<file path="config.mk">
export PLATFORM = ihp-sg13g2
export DESIGN_NAME = cdb_arbiter_flat
export DESIGN_NICKNAME = d
export VERILOG_FILES = /design/src/rtl/cdb_arbiter_if.sv /design/src/rtl/cdb_arbiter.sv /design/src/flat_wrapper.sv
export SDC_FILE = /design/constraint.sdc
export NUM_CORES = 1
export LEC_CHECK = 0
export ABC_AREA = 1
export BUFFER_PORTS_ARGS = -buffer_cell sg13g2_buf_2
export CORE_MARGIN = 24
export CORE_UTILIZATION = 45
export CTS_CLUSTER_SIZE = 5
export DETAILED_ROUTE_END_ITERATION = 10
export PLACE_DENSITY = 0.77
export SKIP_LAST_GASP = 1
export SYNTH_ARGS = -nofsm -noshare
export SYNTH_HDL_FRONTEND = slang
export SYNTH_SLANG_ARGS = --single-unit
export TNS_END_PERCENT = 1
</file>
<file path="constraint.sdc">
create_clock -name clk -period 2.4 [get_ports clk]
set_input_delay 0.24 -clock clk [delete_from_list [all_inputs] [get_ports clk]]
set_output_delay 0.24 -clock clk [all_outputs]
set_load 0.005 [all_outputs]
</file>
<file path="src/rtl/cdb_arbiter_if.sv">
// CDB result packet type and the arbiter bus: producer handshakes, flush, and the consumer-side broadcast.
// The master modport is the environment side and the slave modport is the arbiter side.
typedef struct packed {
    logic [5:0]  dest_ROB_entry;
    logic [31:0] result;
    logic        branch_result;
    logic        from_memory;
} CDB_packet_t;

interface cdb_arbiter_if #(
    parameter int NUM_FU = 4
);
    logic [NUM_FU-1:0] fu_valid;
    CDB_packet_t       fu_pkt [NUM_FU];
    logic [NUM_FU-1:0] fu_yumi;
    logic              flush;
    logic              cdb_ready;
    logic              cdb_valid;
    CDB_packet_t       cdb_out;
    logic [15:0]       grant_count;

    modport master (
        output fu_valid, fu_pkt, flush, cdb_ready,
        input  fu_yumi, cdb_valid, cdb_out, grant_count
    );

    modport slave (
        input  fu_valid, fu_pkt, flush, cdb_ready,
        output fu_yumi, cdb_valid, cdb_out, grant_count
    );
endinterface

</file>
<file path="src/rtl/cdb_arbiter.sv">
// Round-robin CDB arbiter: grants one functional unit per cycle into a single broadcast register.
// Optional macro CDB_MEM_PRIORITY_EN lets the load unit (MEM_IDX) win without moving the pointer.
module cdb_arbiter #(
    parameter int NUM_FU  = 4,
    parameter int MEM_IDX = 3
) (
    input logic          clk,
    input logic          reset,
    cdb_arbiter_if.slave bus
);
    localparam int PTR_W = $clog2(NUM_FU);

    if (NUM_FU < 2 || NUM_FU > 8) begin : g_bad_num_fu
        $error("NUM_FU must be in 2..8");
    end
    if (MEM_IDX < 0 || MEM_IDX >= NUM_FU) begin : g_bad_mem_idx
        $error("MEM_IDX must index a requester");
    end

    logic [PTR_W-1:0]  r_ptr;
    logic              r_cdb_valid;
    CDB_packet_t       r_cdb_out;
    logic [15:0]       r_grant_count;

    logic              w_can_grant;
    logic [NUM_FU-1:0] w_rot;
    logic              w_grant;
    logic [PTR_W:0]    w_sum;
    logic [PTR_W-1:0]  w_gidx;
    logic              w_upd_ptr;
    logic [PTR_W-1:0]  w_next_ptr;

    assign w_can_grant = ~bus.flush & ~reset & (~r_cdb_valid | bus.cdb_ready);

    // Rotate requests so bit k is the unit at offset k from the pointer.
    assign w_rot   = NUM_FU'({bus.fu_valid, bus.fu_valid} >> r_ptr);
    assign w_grant = w_can_grant & (|w_rot);

    always_comb begin
        w_sum     = '0;
        w_gidx    = '0;
        w_upd_ptr = 1'b1;
        // Descending scan: the smallest offset with a request is assigned last.
        for (int k = NUM_FU - 1; k >= 0; k--) begin
            if (w_rot[k]) begin
                w_sum = {1'b0, r_ptr} + (PTR_W+1)'(k);
            end
        end
        if (w_sum >= (PTR_W+1)'(NUM_FU)) begin
            w_sum = w_sum - (PTR_W+1)'(NUM_FU);
        end
        w_gidx = w_sum[PTR_W-1:0];
`ifdef CDB_MEM_PRIORITY_EN
        if (w_can_grant && bus.fu_valid[MEM_IDX]) begin
            w_gidx    = PTR_W'(MEM_IDX);
            w_upd_ptr = 1'b0;
        end
`endif
    end

    assign w_next_ptr = (w_gidx == PTR_W'(NUM_FU - 1)) ? '0 : w_gidx + 1'b1;

    assign bus.fu_yumi     = w_grant ? (NUM_FU'(1) << w_gidx) : '0;
    assign bus.cdb_valid   = r_cdb_valid;
    assign bus.cdb_out     = r_cdb_out;
    assign bus.grant_count = r_grant_count;

    always_ff @(posedge clk) begin
        if (reset) begin
            r_ptr         <= '0;
            r_cdb_valid   <= 1'b0;
            r_cdb_out     <= '0;
            r_grant_count <= '0;
        end else if (bus.flush) begin
            r_cdb_valid <= 1'b0;
        end else if (w_grant) begin
            r_cdb_out     <= bus.fu_pkt[w_gidx];
            r_cdb_valid   <= 1'b1;
            r_grant_count <= r_grant_count + 16'd1;
            if (w_upd_ptr) begin
                r_ptr <= w_next_ptr;
            end
        end else if (r_cdb_valid && bus.cdb_ready) begin
            r_cdb_valid <= 1'b0;
        end
    end
endmodule

</file>
<file path="src/flat_wrapper.sv">
// flat-port wrapper written by rule: the top's interface ports become plain ports
module cdb_arbiter_flat 
#(
    parameter int NUM_FU  = 4,
    parameter int MEM_IDX = 3
)
  (clk, reset, bus_fu_valid, bus_fu_pkt, bus_flush, bus_cdb_ready, bus_fu_yumi, bus_cdb_valid, bus_cdb_out, bus_grant_count);
  cdb_arbiter_if #(.NUM_FU(NUM_FU)) bus_i ();
  input logic clk;
  input logic reset;
  input wire logic [$bits(bus_i.fu_valid)-1:0] bus_fu_valid;
  input wire logic [$bits(bus_i.fu_pkt)-1:0] bus_fu_pkt;
  input wire logic [$bits(bus_i.flush)-1:0] bus_flush;
  input wire logic [$bits(bus_i.cdb_ready)-1:0] bus_cdb_ready;
  output wire logic [$bits(bus_i.fu_yumi)-1:0] bus_fu_yumi;
  output wire logic [$bits(bus_i.cdb_valid)-1:0] bus_cdb_valid;
  output wire logic [$bits(bus_i.cdb_out)-1:0] bus_cdb_out;
  output wire logic [$bits(bus_i.grant_count)-1:0] bus_grant_count;
  assign bus_i.fu_valid = bus_fu_valid;
  assign bus_i.fu_pkt = {>>{bus_fu_pkt}};
  assign bus_i.flush = bus_flush;
  assign bus_i.cdb_ready = bus_cdb_ready;
  assign bus_fu_yumi = bus_i.fu_yumi;
  assign bus_cdb_valid = bus_i.cdb_valid;
  assign bus_cdb_out = bus_i.cdb_out;
  assign bus_grant_count = bus_i.grant_count;
  cdb_arbiter #(.NUM_FU(NUM_FU), .MEM_IDX(MEM_IDX)) u_core (.clk(clk), .reset(reset), .bus(bus_i));
endmodule
</file>
# Word-level counts from Yosys, hierarchy flattened
# Cells that the tools add are included.
[word_totals]
register_bits = 59
in_bits = 168
output_inout_bits = 61
elab_cells = 43
[op_classes]
add_sub_neg = 6
order_cmp = 2
eq_ne = 1
shift = 2
muxes = 12
n_bitwise = 8
n_reduce_logical = 5
[op_table]
columns = ["operator", "count"]
rows = [
  ["$bmux 40 s2", 1],
  ["$mux 40", 2],
  ["$add 16x1->16 const B", 1],
  ["$mux 3", 4],
  ["$shr 8x2->4", 1],
  ["$add 2x2->3 const B", 2],
  ["$ge 3x3->1 const B", 2],
  ["$mux 2", 2],
  ["$mux 4", 1],
  ["$reduce_or 4->1", 1],
  ["$shl 1x2->4 const A", 1],
  ["$add 2x1->3 const B", 1],
  ["$and 1x1->1", 3],
  ["$not 1->1", 3],
  ["$not 2->3", 1],
  ["$add 2x1->2 const B", 1],
  ["$eq 2x2->1 const B", 1],
  ["$mux 1", 2],
  ["$reduce_and 2->1", 1],
  ["$reduce_bool 2->1", 1],
  ["$reduce_or 2->1", 1],
  ["$sub 2x1->2 const B", 1],
  ["$logic_and 1x1->1", 1],
  ["$or 1x1->1", 1],
]

# Depth between registers and ports, before layout
# Gate-level depths: netlist of run 1.
[depth]
depth_word = 11
mapped_depth = 17
mapped_depth_nobuf = 15

# Worst setup path before layout of run 1
# No wires, ideal clock.
[synth_path]
path_kind = "register to register"
startpoint = "reg u_core.r_ptr[0]"
endpoint = "reg u_core.r_cdb_out (netlist bit u_core.bus.cdb_out[16])"
t_arrival_ps = 1221
required_ps = 2281
path_slack_ps = 1060
path_stages_with_launch = 17
n_path_buf = 3
path_cell_list = "dfrbpq_1 > buf_16 > inv_8 > nand2_2 > nand2_1 > nand2_1 > nand2_2 > nor2_2 > nand2_2 > nand2_1 > nand2b_2 > buf_8 > nor2_2 > buf_8 > a21oi_2 > nor2b_1 > nor2_2"
[synth_between]
elab_chain_len = 11
elab_cells_between_ends = 18
cone_classes = "4 x add/sub; 1 x order compare; 1 x shift; 8 x mux; 2 x bitwise; 2 x reduce/logical"
[synth_rtl]
columns = ["element", "line_no", "rtl"]
rows = [
  ["from (decl)", "cdb_arbiter.sv:20", "logic [PTR_W-1:0] r_ptr;"],
  ["from (signal assigned)", "cdb_arbiter.sv:81", "r_ptr <= w_next_ptr;"],
  ["$add 2x2->3 / $shr 8x2->4 (equally long branches)", "cdb_arbiter.sv:46, cdb_arbiter.sv:36", ""],
  ["$mux 3 (4 in series)", "cdb_arbiter.sv:45", "if (w_rot[k]) begin"],
  ["$ge 3x3->1 / $sub 2x1->2 (equally long branches)", "cdb_arbiter.sv:49, cdb_arbiter.sv:50", ""],
  ["$mux 2", "cdb_arbiter.sv:49", "if (w_sum >= (PTR_W+1)'(NUM_FU)) begin"],
  ["$not 2->3 (implied by the code)", "cdb_arbiter.sv:77", "r_cdb_out <= bus.fu_pkt[w_gidx];"],
  ["$bmux 40 s2", "cdb_arbiter.sv:77", ""],
  ["$mux 40 (implied by the code) (2 in series)", "cdb_arbiter.sv:77", ""],
  ["to (signal assigned)", "cdb_arbiter.sv:77", ""],
  ["to (decl)", "cdb_arbiter.sv:22", "CDB_packet_t r_cdb_out;"],
]
# Several ways; a longest one is shown, not always the timed one. The select of a mux whose other input is x is not followed.
# A chain may end at the register's enable or synchronous reset.

# Worst setup path after layout of run 1
[layout_path]
startpoint = "reg u_core.r_ptr[0]"
endpoint = "out bus_fu_yumi[2]"
[layout_between]
elab_chain_len = 9
elab_cells_between_ends = 15
cone_classes = "4 x add/sub; 1 x order compare; 2 x shift; 6 x mux; 1 x bitwise; 1 x reduce/logical"
[layout_rtl]
columns = ["element", "line_no", "rtl"]
rows = [
  ["$add 2x2->3 / $shr 8x2->4 (equally long branches)", "cdb_arbiter.sv:46, cdb_arbiter.sv:36", ""],
  ["$mux 3 (4 in series)", "cdb_arbiter.sv:45", ""],
  ["$ge 3x3->1 / $sub 2x1->2 (equally long branches)", "cdb_arbiter.sv:49, cdb_arbiter.sv:50", ""],
  ["$mux 2", "cdb_arbiter.sv:49", ""],
  ["$shl 1x2->4", "cdb_arbiter.sv:63", "assign bus.fu_yumi = w_grant ? (NUM_FU'(1) << w_gidx) : '0;"],
  ["$mux 4 (*)", "cdb_arbiter.sv:63", ""],
  ["to (decl)", "flat_wrapper.sv:15", "output wire logic [$bits(bus_i.fu_yumi)-1:0] bus_fu_yumi;"],
]
# Every way passes the cells marked *; elsewhere a longest branch is shown, timed or not.

==> out/metrics.yaml, run 1 <==
run_status:
  status: "complete, but fails checks"
  failed_checks: "fanout limit"
logic_synthesis:
  synth_comb_area_leader: "simple AND/OR/NAND/NOR gates"
  syn_inst: 565
  yosys_warnings: 1
  synth_seq_area_share: 0.379
  synth_seq_cells: 59
  yosysUniqueCellTypes: 25
  syn_area_per_cell_sq_um: 13.5
  synth_compound_area_frac: 0.110
  synth_xor_area_frac: 0.00190
  synth_area_sq_mm: 0.00762
  synth.area.mux_share: 0
  synthSimpleGateAreaFrac: 0.409
min_path:
  min-delay-start: "bus_flush"
  holdPathEnd: "u_core.bus.cdb_valid"
  min_path_type: "input pin to register"
  hold_depth: 3
routing:
  drt-vias-per-instance: 5.27
  vias: 4660
  first_pass_iters: 5
  wl_per_cell_um: 26.3
  routed_wl_um: 23300
  drc_errors: 0
  drtIter0Drc: 272
  drtAntennaViolNets: 0
clocking:
  h-tree-depth: 4
  clockBufferDepth: 2
  clkLatencyLatePin_ns: 0.33
  cts-root-buf: "buf_4"
  hold_buffers: 0
  clkTransAtPathRegs_ns: 0.03
  postCtsResizedCells: 0
  cts_sinks: 59
  cts_setup_buffers: 0
  numCtsBuffers: 17
  cts_tree: "built"
setup_path:
  r2r_setup_slack_ns: 0.41
  startpoint_type: "register"
  worst-setup-path-type: "register to output port"
  setup.worst_path.end_class: "output port"
  crit-reg2reg-capture: "u_core.bus.cdb_out[4]"
  reg2reg_depth: 14
  cp_max_fo: 6
  arrival_ns: 1.75
  cp.required_ns: 2.16
  reg2reg_from: "u_core.r_ptr[0]"
power_and_ir_drop:
  pwr-share-clk: 0.270
  ir_drop_uv: 4000
  p_per_area_mw_per_mm2: 289
  seq_power_share: 0.482
  swShare: 0.257
  comb_power_share: 0.247
  intPower_uw: 2210
  p_sw_uw: 766
  leakage_uw: 0.427
finish:
  diodes: 0
  layout-drive-gt1-share: 0.402
  seq_area_sq_mm: 0.00289
  multi_input_area_sq_mm: 0.00397
  fill_cells: 902
  final_nets: 1049
  post_layout_nonfiller_instances: 884
  area_delta_synth_final_pct: 35.5
  fin_util: 0.636
placed_design:
  pre_cts_slack_ns: 0.453
  place_inst: 862
  dp_hpwl_um: 20000
  port_buffers: 228
  place.gp.congestion: 0.609
timing:
  finClkSkew_ns: 0.00458
  period_needed_ns: 1.99
  fin_crit_sh: 0.829
  setup_viol: 0
  relSlewSlack: 0.902
  drv_slew: 0
  finalHoldViolCount: 0
  setup_ws_ns: 0.411
  holdWs_ns: 0.113
  grt_setup_unrepaired: "no"
  setup_tns_ns: 0
  drv_fanout: 1
  worstMarginPinSlew_ns: 0.247
  fmax_ghz: 0.503
grt:
  grt.total_usage: 0.0975
  grt_pass1_wl_um: 34200
  grt_max_degree: 17
  overflow: 0
  grt_pass1_vias: 4844
  antenna_found_initial: 0
floorplan:
  fp.dieW_um: 178
  die_height_um: 178
  io_pins: 229
  core_sq_mm: 0.0162
  rows: 33
  die_area_sq_mm: 0.0317
  start_util: 0.470
  taps: 0
flow_run:
  drv_cap: 0
[logic make-up after synthesis]
kind of cell,after synthesis
and+or+nand+nor,347
AOI/OAI and AO/OA,89
buffers and inverters,68
DFF,59
xor gates and xnor gates,1
other,1
[worst max path at each step]
stage                     cells after the start            start                      to  slack, ns
after floorplan                              16  u_core.r_ptr[0]  u_core.bus.cdb_out[16]       1.06
after global placement                       16  u_core.r_ptr[0]   u_core.bus.cdb_out[4]       0.57
after detailed placement                     16  u_core.r_ptr[0]   u_core.bus.cdb_out[5]       0.45
after CTS                                     9  u_core.r_ptr[0]          bus_fu_yumi[3]       0.40
after global routing                         17  u_core.r_ptr[0]   u_core.bus.cdb_out[6]       0.24
final                                        12  u_core.r_ptr[0]          bus_fu_yumi[2]       0.41
[worst max-delay path, stage by stage (launching register included)]
cell      delay, ns
dfrbpq_1       0.26
buf_1          0.20
nand2_1        0.13
nand3_1        0.10
nand2_2        0.08
nand2_2        0.05
nand2_1        0.06
nand2_2        0.04
nand2_2        0.13
inv_4          0.05
nand2_1        0.10
nor2_1         0.13
buf_2          0.11
[per-stage QoR]
stage | cell area [sq um] | power [uW]
final | 10300 | 2980
after global routing | 10300 | 3130
after CTS | 10300 | 2990
after detailed placement | 9910 | 2180
after global placement | 9910 | 2160
after floorplan | 8040 | 1990
[routing by layer]
layer	global-route usage	routed length, um	vias to the layer above
Metal3	0.148	9770	125
Metal1	-	-	2454
Metal2	0.252	12700	2081
Metal4	0.00186	756	0
Metal5	0	0	-
[sequential cells by signal, indices dropped and copies added, names as in the netlist]
register,count
u_core.bus.cdb_out,40
u_core.bus.cdb_valid,1
u_core.bus.grant_count,16
u_core.r_ptr,2
[cell usage after synthesis (all sizes together)]
| cell | instances | area, sq um |
|---|---|---|
| inv | 31 | 198 |
| o21ai | 52 | 472 |
| dfrbpq | 59 | 2890 |
| xnor2 | 1 | 14.5 |
| buf | 37 | 557 |
| nor2b | 34 | 308 |
| tiehi | 1 | 7.26 |
| nand3 | 73 | 662 |
| nor2 | 82 | 758 |
| a21oi | 37 | 363 |
| nand2 | 135 | 1160 |
| nand4 | 2 | 21.8 |
| nand2b | 4 | 41.7 |
| nor3 | 17 | 169 |
[power groups by stage]
stage / Sequential [uW] / Combinational [uW] / Clock, uW
6_report: 1440 / 738 / 805
5_1_grt: 1440 / 819 / 864
4_1_cts: 1440 / 732 / 823
3_5_place_dp: 1450 / 729 / 0
3_3_place_gp: 1450 / 708 / 0
2_1_floorplan: 1450 / 546 / 0
[layout make-up]
type | count | area share
Timing Repair Buffer | 276 | 0.235
Multi-Input combinational cell | 437 | 0.384
Inverter | 31 | 0.0191
Clock inverter | 5 | 0.00264
Clock buffer | 17 | 0.0379
Sequential cell | 59 | 0.280
Tie cell | 59 | 0.0415
[placed cells by master (no fill, tap or decap)]
cell and n:
nor3_2 2, nand2b_2 1, buf_1 44, xnor2_1 1, inv_8 1, tiehi 59, inv_1 32, buf_4 1
nor3_1 15, nand2b_1 3, nor2b_1 34, nor2_1 37, nand4_1 2, a21oi_2 5, a21oi_1 32, buf_2 232
o21ai_1 52, nor2_2 45, inv_4 3, dfrbpq_1 59, buf_8 16, nand2_1 86, nand2_2 49, nand3_1 73
(Power assumes the default switching activity.)
==> inputs of run 2 (changes only) <==
==> constraint.sdc (replaced) <==
create_clock -name clk -period 2 [get_ports clk]
set_input_delay 0.2 -clock clk [delete_from_list [all_inputs] [get_ports clk]]
set_output_delay 0.2 -clock clk [all_outputs]
set_load 0.005 [all_outputs]
==> run 2 against run 1 <==
  * Final cell count up 0.68%
  * Sequential power up 20%
  * Utilization up 0.37 points
  * First-iteration DRC count down 1.8%
  * Global-route usage up 0.091 points
  * Total power up 21%
  * Critical endpoint is now bus_fu_yumi[1]
  * Setup slack worse by 0.24 ns
  * The flow still finishes with violations (fanout limit)
  * Highest routed layer unchanged
  * Largest cell class unchanged
  * Die area unchanged
  * Via count up 0.58%
  * Count of clock-buffer cells in the layout unchanged
==> out/metrics.yaml, run 2 (synthesis results as in run 1) <==
run_status:
  status: "complete, but fails checks"
  failed_checks: "fanout limit"
clocking:
  numCtsBuffers: 17  # unchanged
  clkTransAtPathRegs_ns: 0.03  # about the same
  clkLatencyLatePin_ns: 0.33  # about the same
  postCtsResizedCells: 0  # unchanged
  clockBufferDepth: 2  # unchanged
  h-tree-depth: 4  # unchanged
  cts_sinks: 59  # unchanged
  cts-root-buf: "buf_4"
  cts_setup_buffers: 0  # unchanged
  cts_tree: "built"
  hold_buffers: 0  # unchanged
grt:
  overflow: 0  # unchanged
  grt.total_usage: 0.0984  # +0.000909
  grt_max_degree: 17  # unchanged
  antenna_found_initial: 0  # unchanged
  grt_pass1_vias: 4767  # -1.6%
  grt_pass1_wl_um: 34500  # +0.89%
power_and_ir_drop:
  p_sw_uw: 943  # +23%
  p_per_area_mw_per_mm2: 348  # +21%
  comb_power_share: 0.252  # +0.005
  swShare: 0.261  # +0.00367
  intPower_uw: 2670  # +21%
  pwr-share-clk: 0.271  # about the same
  ir_drop_uv: 24900  # +520%
  seq_power_share: 0.477  # -0.005
  leakage_uw: 0.419  # -1.8%
timing:
  period_needed_ns: 1.83
  holdWs_ns: 0.0354  # -0.0778 ns
  finClkSkew_ns: 0.00479  # +0.000208 ns
  grt_setup_unrepaired: "no"
  fmax_ghz: 0.545
  setup_ws_ns: 0.166  # -0.244 ns
  drv_slew: 0  # unchanged
  finalHoldViolCount: 0  # unchanged
  setup_viol: 0  # unchanged
  setup_tns_ns: 0  # unchanged
  fin_crit_sh: 0.917
  drv_fanout: 1  # unchanged
  relSlewSlack: 0.898  # -0.00384
  worstMarginPinSlew_ns: 0.256  # +0.00962 ns
min_path:
  min_path_type: "input pin to register"
  hold_depth: 2  # -1
  min-delay-start: "reset"
routing:
  dr_wl_metal3_um: 9700  # -0.66%
  dr.max_layer_used: "Metal4"
  drt-vias-per-instance: 5.27  # about the same
  routed-wl-metal4_um: 930  # +23%
  metal2_length_um: 13300  # +4.2%
  drtIter0Drc: 267  # -1.8%
  routed_wl_um: 23900  # +2.8%
  vias: 4687  # +0.58%
  first_pass_iters: 4  # -1
  drtAntennaViolNets: 0  # unchanged
  drc_errors: 0  # unchanged
  wl_per_cell_um: 26.9  # +2.1%
floorplan:
  die_area_sq_mm: 0.0317  # unchanged
  start_util: 0.470  # unchanged
  taps: 0  # unchanged
  die_height_um: 178  # unchanged
  rows: 33  # unchanged
  core_sq_mm: 0.0162  # unchanged
  io_pins: 229  # unchanged
  fp.dieW_um: 178  # unchanged
finish:
  post_layout_nonfiller_instances: 890  # +0.68%
  final_cell_mix: "231 x buf_2, 86 x nand2_1, 73 x nand3_1, 59 x tiehi, 58 x dfrbpq_1"
  final_nets: 1055  # +0.57%
  postLayoutCellArea_sq_mm: 0.0104  # +0.58%
  diodes: 0  # unchanged
  layout-drive-gt1-share: 0.400  # -0.00158
  largest_reg_flops: 40  # unchanged
  area_delta_synth_final_pct: 36.3
  final_common_cell: "buf_2"
setup_path:
  worst-setup-path-type: "register to output port"
  arrival_ns: 1.63  # -0.12 ns
  cp_max_fo: 7  # +1
  reg2reg_from: "u_core.r_ptr[1]"
  critPathLaunch: "u_core.r_ptr[0]"
  setup.worst_path.end_class: "output port"
  cp.required_ns: 1.80  # -0.36 ns
  startpoint_type: "register"
  reg2reg_depth: 14  # unchanged
placed_design:
  place.gp.congestion: 0.603  # -1.1%
  dp_hpwl_um: 20500  # +2.7%
  port_buffers: 228  # unchanged
  place_area_sq_mm: 0.00996  # +0.57%
  pre_cts_slack_ns: 0.274  # -0.179 ns
  place_inst: 868  # +0.70%
flow_run:
  drv_cap: 0  # unchanged
## run 2: metal layers
| metal | up-vias | GRT usage |
|---|---|---|
| Metal1 | 2464 | - |
| Metal2 | 2064 | 0.266 |
| Metal3 | 159 | 0.141 |
| Metal4 | 0 | 0.00115 |
| Metal5 | - | 0 |
## run 2: final timing paths
path | to | slack [ns]
setup / recovery | bus_fu_yumi[1] | 0.17
hold / removal | u_core.bus.grant_count[12] | 0.04
hold reg to reg | u_core.bus.cdb_valid | 0.32
setup reg to reg | u_core.bus.cdb_out[10] | 0.29
## run 2: per-stage QoR
step | utilization | power [uW]
6_report | 0.640 | 3620
5_1_grt | 0.640 | 3800
4_1_cts | 0.640 | 3630
3_5_place_dp | 0.614 | 2640
3_3_place_gp | 0.614 | 2610
2_1_floorplan | - | 2390
## run 2: layout make-up
cell class                 count  area, sq um
multi-input combinational    437         3970
clock inverter                 5         27.2
tie                           59          428
inverter                      31          198
fill                         933         5840
clock buffer                  17          392
sequential                    59         2890
timing repair buffer         282         2480
## run 2: critical path: stages, from the launching register on
cell,delay [ns]
dfrbpq_2,0.24
buf_1,0.15
xnor2_1,0.12
nand2_1,0.07
o21ai_1,0.13
nand2b_2,0.14
buf_2,0.12
nand2_2,0.10
nor2_1,0.12
buf_2,0.11
## run 2: power by group through the flow
stage / Combinational, uW / Sequential (uW) / Clock (uW)
finish: 912 / 1730 / 980
global route: 1010 / 1730 / 1050
CTS: 907 / 1730 / 997
floorplan: 655 / 1730 / 0
detailed placement: 904 / 1740 / 0
global placement: 876 / 1740 / 0
==> inputs of run 3 (changes only) <==
--- a/config.mk
+++ b/config.mk
@@ -5,7 +5,7 @@
 export SDC_FILE = /design/constraint.sdc
 export NUM_CORES = 1
 export LEC_CHECK = 0
-export ABC_AREA = 1
+export ABC_AREA = 0
 export BUFFER_PORTS_ARGS = -buffer_cell sg13g2_buf_2
 export CORE_MARGIN = 24
 export CORE_UTILIZATION = 45
==> run 3 against run 2 <==
  * Largest cell class unchanged
  * Die area increased by 0.97%
  * Via count increased by 2.4%
  * First-iteration DRC count increased by 54%
  * Total power decreased by 9.1%
  * The run still ends with fanout limit unresolved
  * Utilization decreased by 2.4 points
  * Setup slack improved by 0.038 ns
  * Count of clock-buffer cells in the layout unchanged
  * Synthesized area increased by 1.3%
  * Maximum frequency increased by 2.1%
  * Flip-flop and latch count unchanged
  * Sequential power about the same
  * Combinational power decreased by 34%
==> out/metrics.yaml, run 3 <==
timing:
  fmax_ghz: 0.557  # +2.1%
  worstMarginPinSlew_ns: 0.372  # +0.115 ns
  finalHoldViolCount: 0  # unchanged
  fin_crit_sh: 0.898  # -0.0188
  relSlewSlack: 0.852  # -0.0459
  setup_tns_ns: 0  # unchanged
  period_needed_ns: 1.80  # -0.0376 ns
  drv_fanout: 1  # unchanged
  setup_viol: 0  # unchanged
  grt_setup_unrepaired: "no"
  drv_slew: 0  # unchanged
  finClkSkew_ns: 0.00472  # -0.0000634 ns
  setup_ws_ns: 0.204  # +0.0376 ns
min_path:
  min_path_type: "input pin to register"
  hold_depth: 2  # unchanged
power_and_ir_drop:
  leakage_uw: 0.456  # +8.8%
  intPower_uw: 2550  # -4.6%
  pwr-share-clk: 0.297  # +0.026
  ir_drop_uv: 4880  # -80%
  p_sw_uw: 736  # -22%
  swShare: 0.224  # -0.0367
  comb_power_share: 0.184  # -0.068
  seq_power_share: 0.519  # +0.042
  p_per_area_mw_per_mm2: 318  # -8.7%
grt:
  grt_pass1_wl_um: 36100  # +4.7%
  grt_max_degree: 17  # unchanged
  overflow: 0  # unchanged
  antenna_found_initial: 0  # unchanged
  grt.total_usage: 0.104  # +0.00520
  grt_pass1_vias: 4901  # +2.8%
logic_synthesis:
  yosys_warnings: 1  # unchanged
  synth_top_area_frac: 0.374  # -0.00496
  syn_area_per_cell_sq_um: 15.7  # +17%
  synth_area_sq_mm: 0.00772  # +1.3%
  yosysMostFrequentCell: "dfrbpq_1"
  yosysTopAreaCell: "dfrbpq_1"
  synth_common_cells: "59 x dfrbpq_1, 50 x a21oi_2, 45 x inv_1, 42 x nor4_1, 42 x o21ai_1"
  yosysUniqueCellTypes: 33  # +32%
  synth_seq_cells: 59  # unchanged
  syn_inst: 491  # -13%
  ys.flop_type: "dfrbpq_1"
  synth_seq_area_share: 0.374  # -0.00496
  netlist_top_cells_area: "dfrbpq_1 37%, a21oi_2 9.4%, a221oi_1 7.7%"
routing:
  routed_wl_um: 24800  # +3.7%
  drtAntennaViolNets: 0  # unchanged
  drt-vias-per-instance: 5.83  # +11%
  vias: 4801  # +2.4%
  wl_per_cell_um: 30.1  # +12%
  drtIter0Drc: 411  # +54%
  first_pass_iters: 4  # unchanged
  drc_errors: 0  # unchanged
placed_design:
  pre_cts_slack_ns: 0.280  # +0.00631 ns
  dp_hpwl_um: 21100  # +2.7%
  place.gp.congestion: 0.618  # +2.5%
  port_buffers: 228  # unchanged
clocking:
  numCtsBuffers: 17  # unchanged
  postCtsResizedCells: 0  # unchanged
  hold_buffers: 0  # unchanged
  cts_tree: "built"
  h-tree-depth: 4  # unchanged
  clkTransAtPathRegs_ns: 0.03  # about the same
  cts-root-buf: "buf_4"
  cts_sinks: 59  # unchanged
  clockBufferDepth: 2  # unchanged
  cts_setup_buffers: 0  # unchanged
  clkLatencyLatePin_ns: 0.33  # about the same
setup_path:
  cp_max_fo: 6  # -1
  worst-setup-path-type: "register to output port"
  reg2reg_depth: 9  # -5
  cp.required_ns: 1.80  # about the same
  startpoint_type: "register"
  arrival_ns: 1.60  # -0.03 ns
  setup.worst_path.end_class: "output port"
flow_run:
  drv_cap: 0  # unchanged
floorplan:
  io_pins: 229  # unchanged
  taps: 0  # unchanged
  fp.dieW_um: 179  # +0.49%
  die_area_sq_mm: 0.0320  # +0.97%
  rows: 34  # +3.0%
  start_util: 0.460  # -0.00943
  die_height_um: 179  # +0.49%
  core_sq_mm: 0.0168  # +3.4%
finish:
  fin_util: 0.616  # -0.0241
  diodes: 0  # unchanged
  final_common_cell: "buf_2"
  final_cell_mix: "233 x buf_2, 70 x buf_1, 59 x dfrbpq_1, 59 x tiehi"
  final_nets: 989  # -6.3%
  area_delta_synth_final_pct: 33.9
  largest_reg_flops: 40  # unchanged
  layout-drive-gt1-share: 0.379  # -0.0214
  fill_cells: 953  # +2.1%
run_status:
  status: "complete, but fails checks"
  failed_checks: "fanout limit"
## run 3: routing by layer
| metal | track usage | wire length, um | part of all wire | vias to the layer above |
|---|---|---|---|---|
| Metal5 | 0 | 54 | 0.0022 | - |
| Metal4 | 0.00514 | 1340 | 0.054 | 6 |
| Metal3 | 0.149 | 10100 | 0.41 | 212 |
| Metal2 | 0.276 | 13300 | 0.54 | 2157 |
| Metal1 | - | - | - | 2426 |
## run 3: path summary, 6_finish.rpt
kind                              start                          to  slack [ns]
max reg2reg             u_core.r_ptr[1]      u_core.bus.cdb_out[31]        0.35
min                               reset   u_core.bus.grant_count[8]        0.03
min reg2reg  u_core.bus.grant_count[15]  u_core.bus.grant_count[15]        0.32
max                     u_core.r_ptr[1]              bus_fu_yumi[1]        0.20
## run 3: worst max-delay path: stages, from the launching register on
cell and delay [ns]:
dfrbpq_1 0.24, nand2_2 0.07, a221oi_1 0.25, o21ai_1 0.19
buf_1 0.18, buf_1 0.16, nor2_1 0.08, buf_2 0.09
## run 3: cell type report
cell class / instances / area [sq um] / share of cell area
Sequential cell: 59 / 2890 / 0.280
Clock inverter: 5 / 27.2 / 0.00263
Clock buffer: 17 / 392 / 0.0379
Timing Repair Buffer: 306 / 2670 / 0.259
Inverter: 45 / 245 / 0.0237
Tie cell: 59 / 428 / 0.0414
Multi-Input combinational cell: 333 / 3680 / 0.356
## run 3: cells by family after synthesis
family	Yosys count	share of synthesized area
DFF	59	0.374
xor gates and xnor gates	17	0.0320
buffers and inverters	98	0.148
AOI/OAI and AO/OA	168	0.265
and+or+nand+nor	148	0.179
other	1	0.000940
## run 3: per-stage QoR
stage               hold WS, ns  cell area [sq um]  cells  total power, uW
floorplan                 0.301               8140    549             2120
global placement          0.314               9910    801             2300
detailed placement        0.313               9920    802             2320
CTS                      0.0187              10300    824             3300
global route             0.0161              10300    824             3420
finish                   0.0324              10300    824             3290
## run 3: power by group through the flow
stage	Clock, uW	Sequential [uW]	Combinational [uW]
after global routing	1040	1710	668
after global placement	0	1720	585
after floorplan	0	1710	408
after detailed placement	0	1720	599
after CTS	991	1710	602
final	975	1710	606
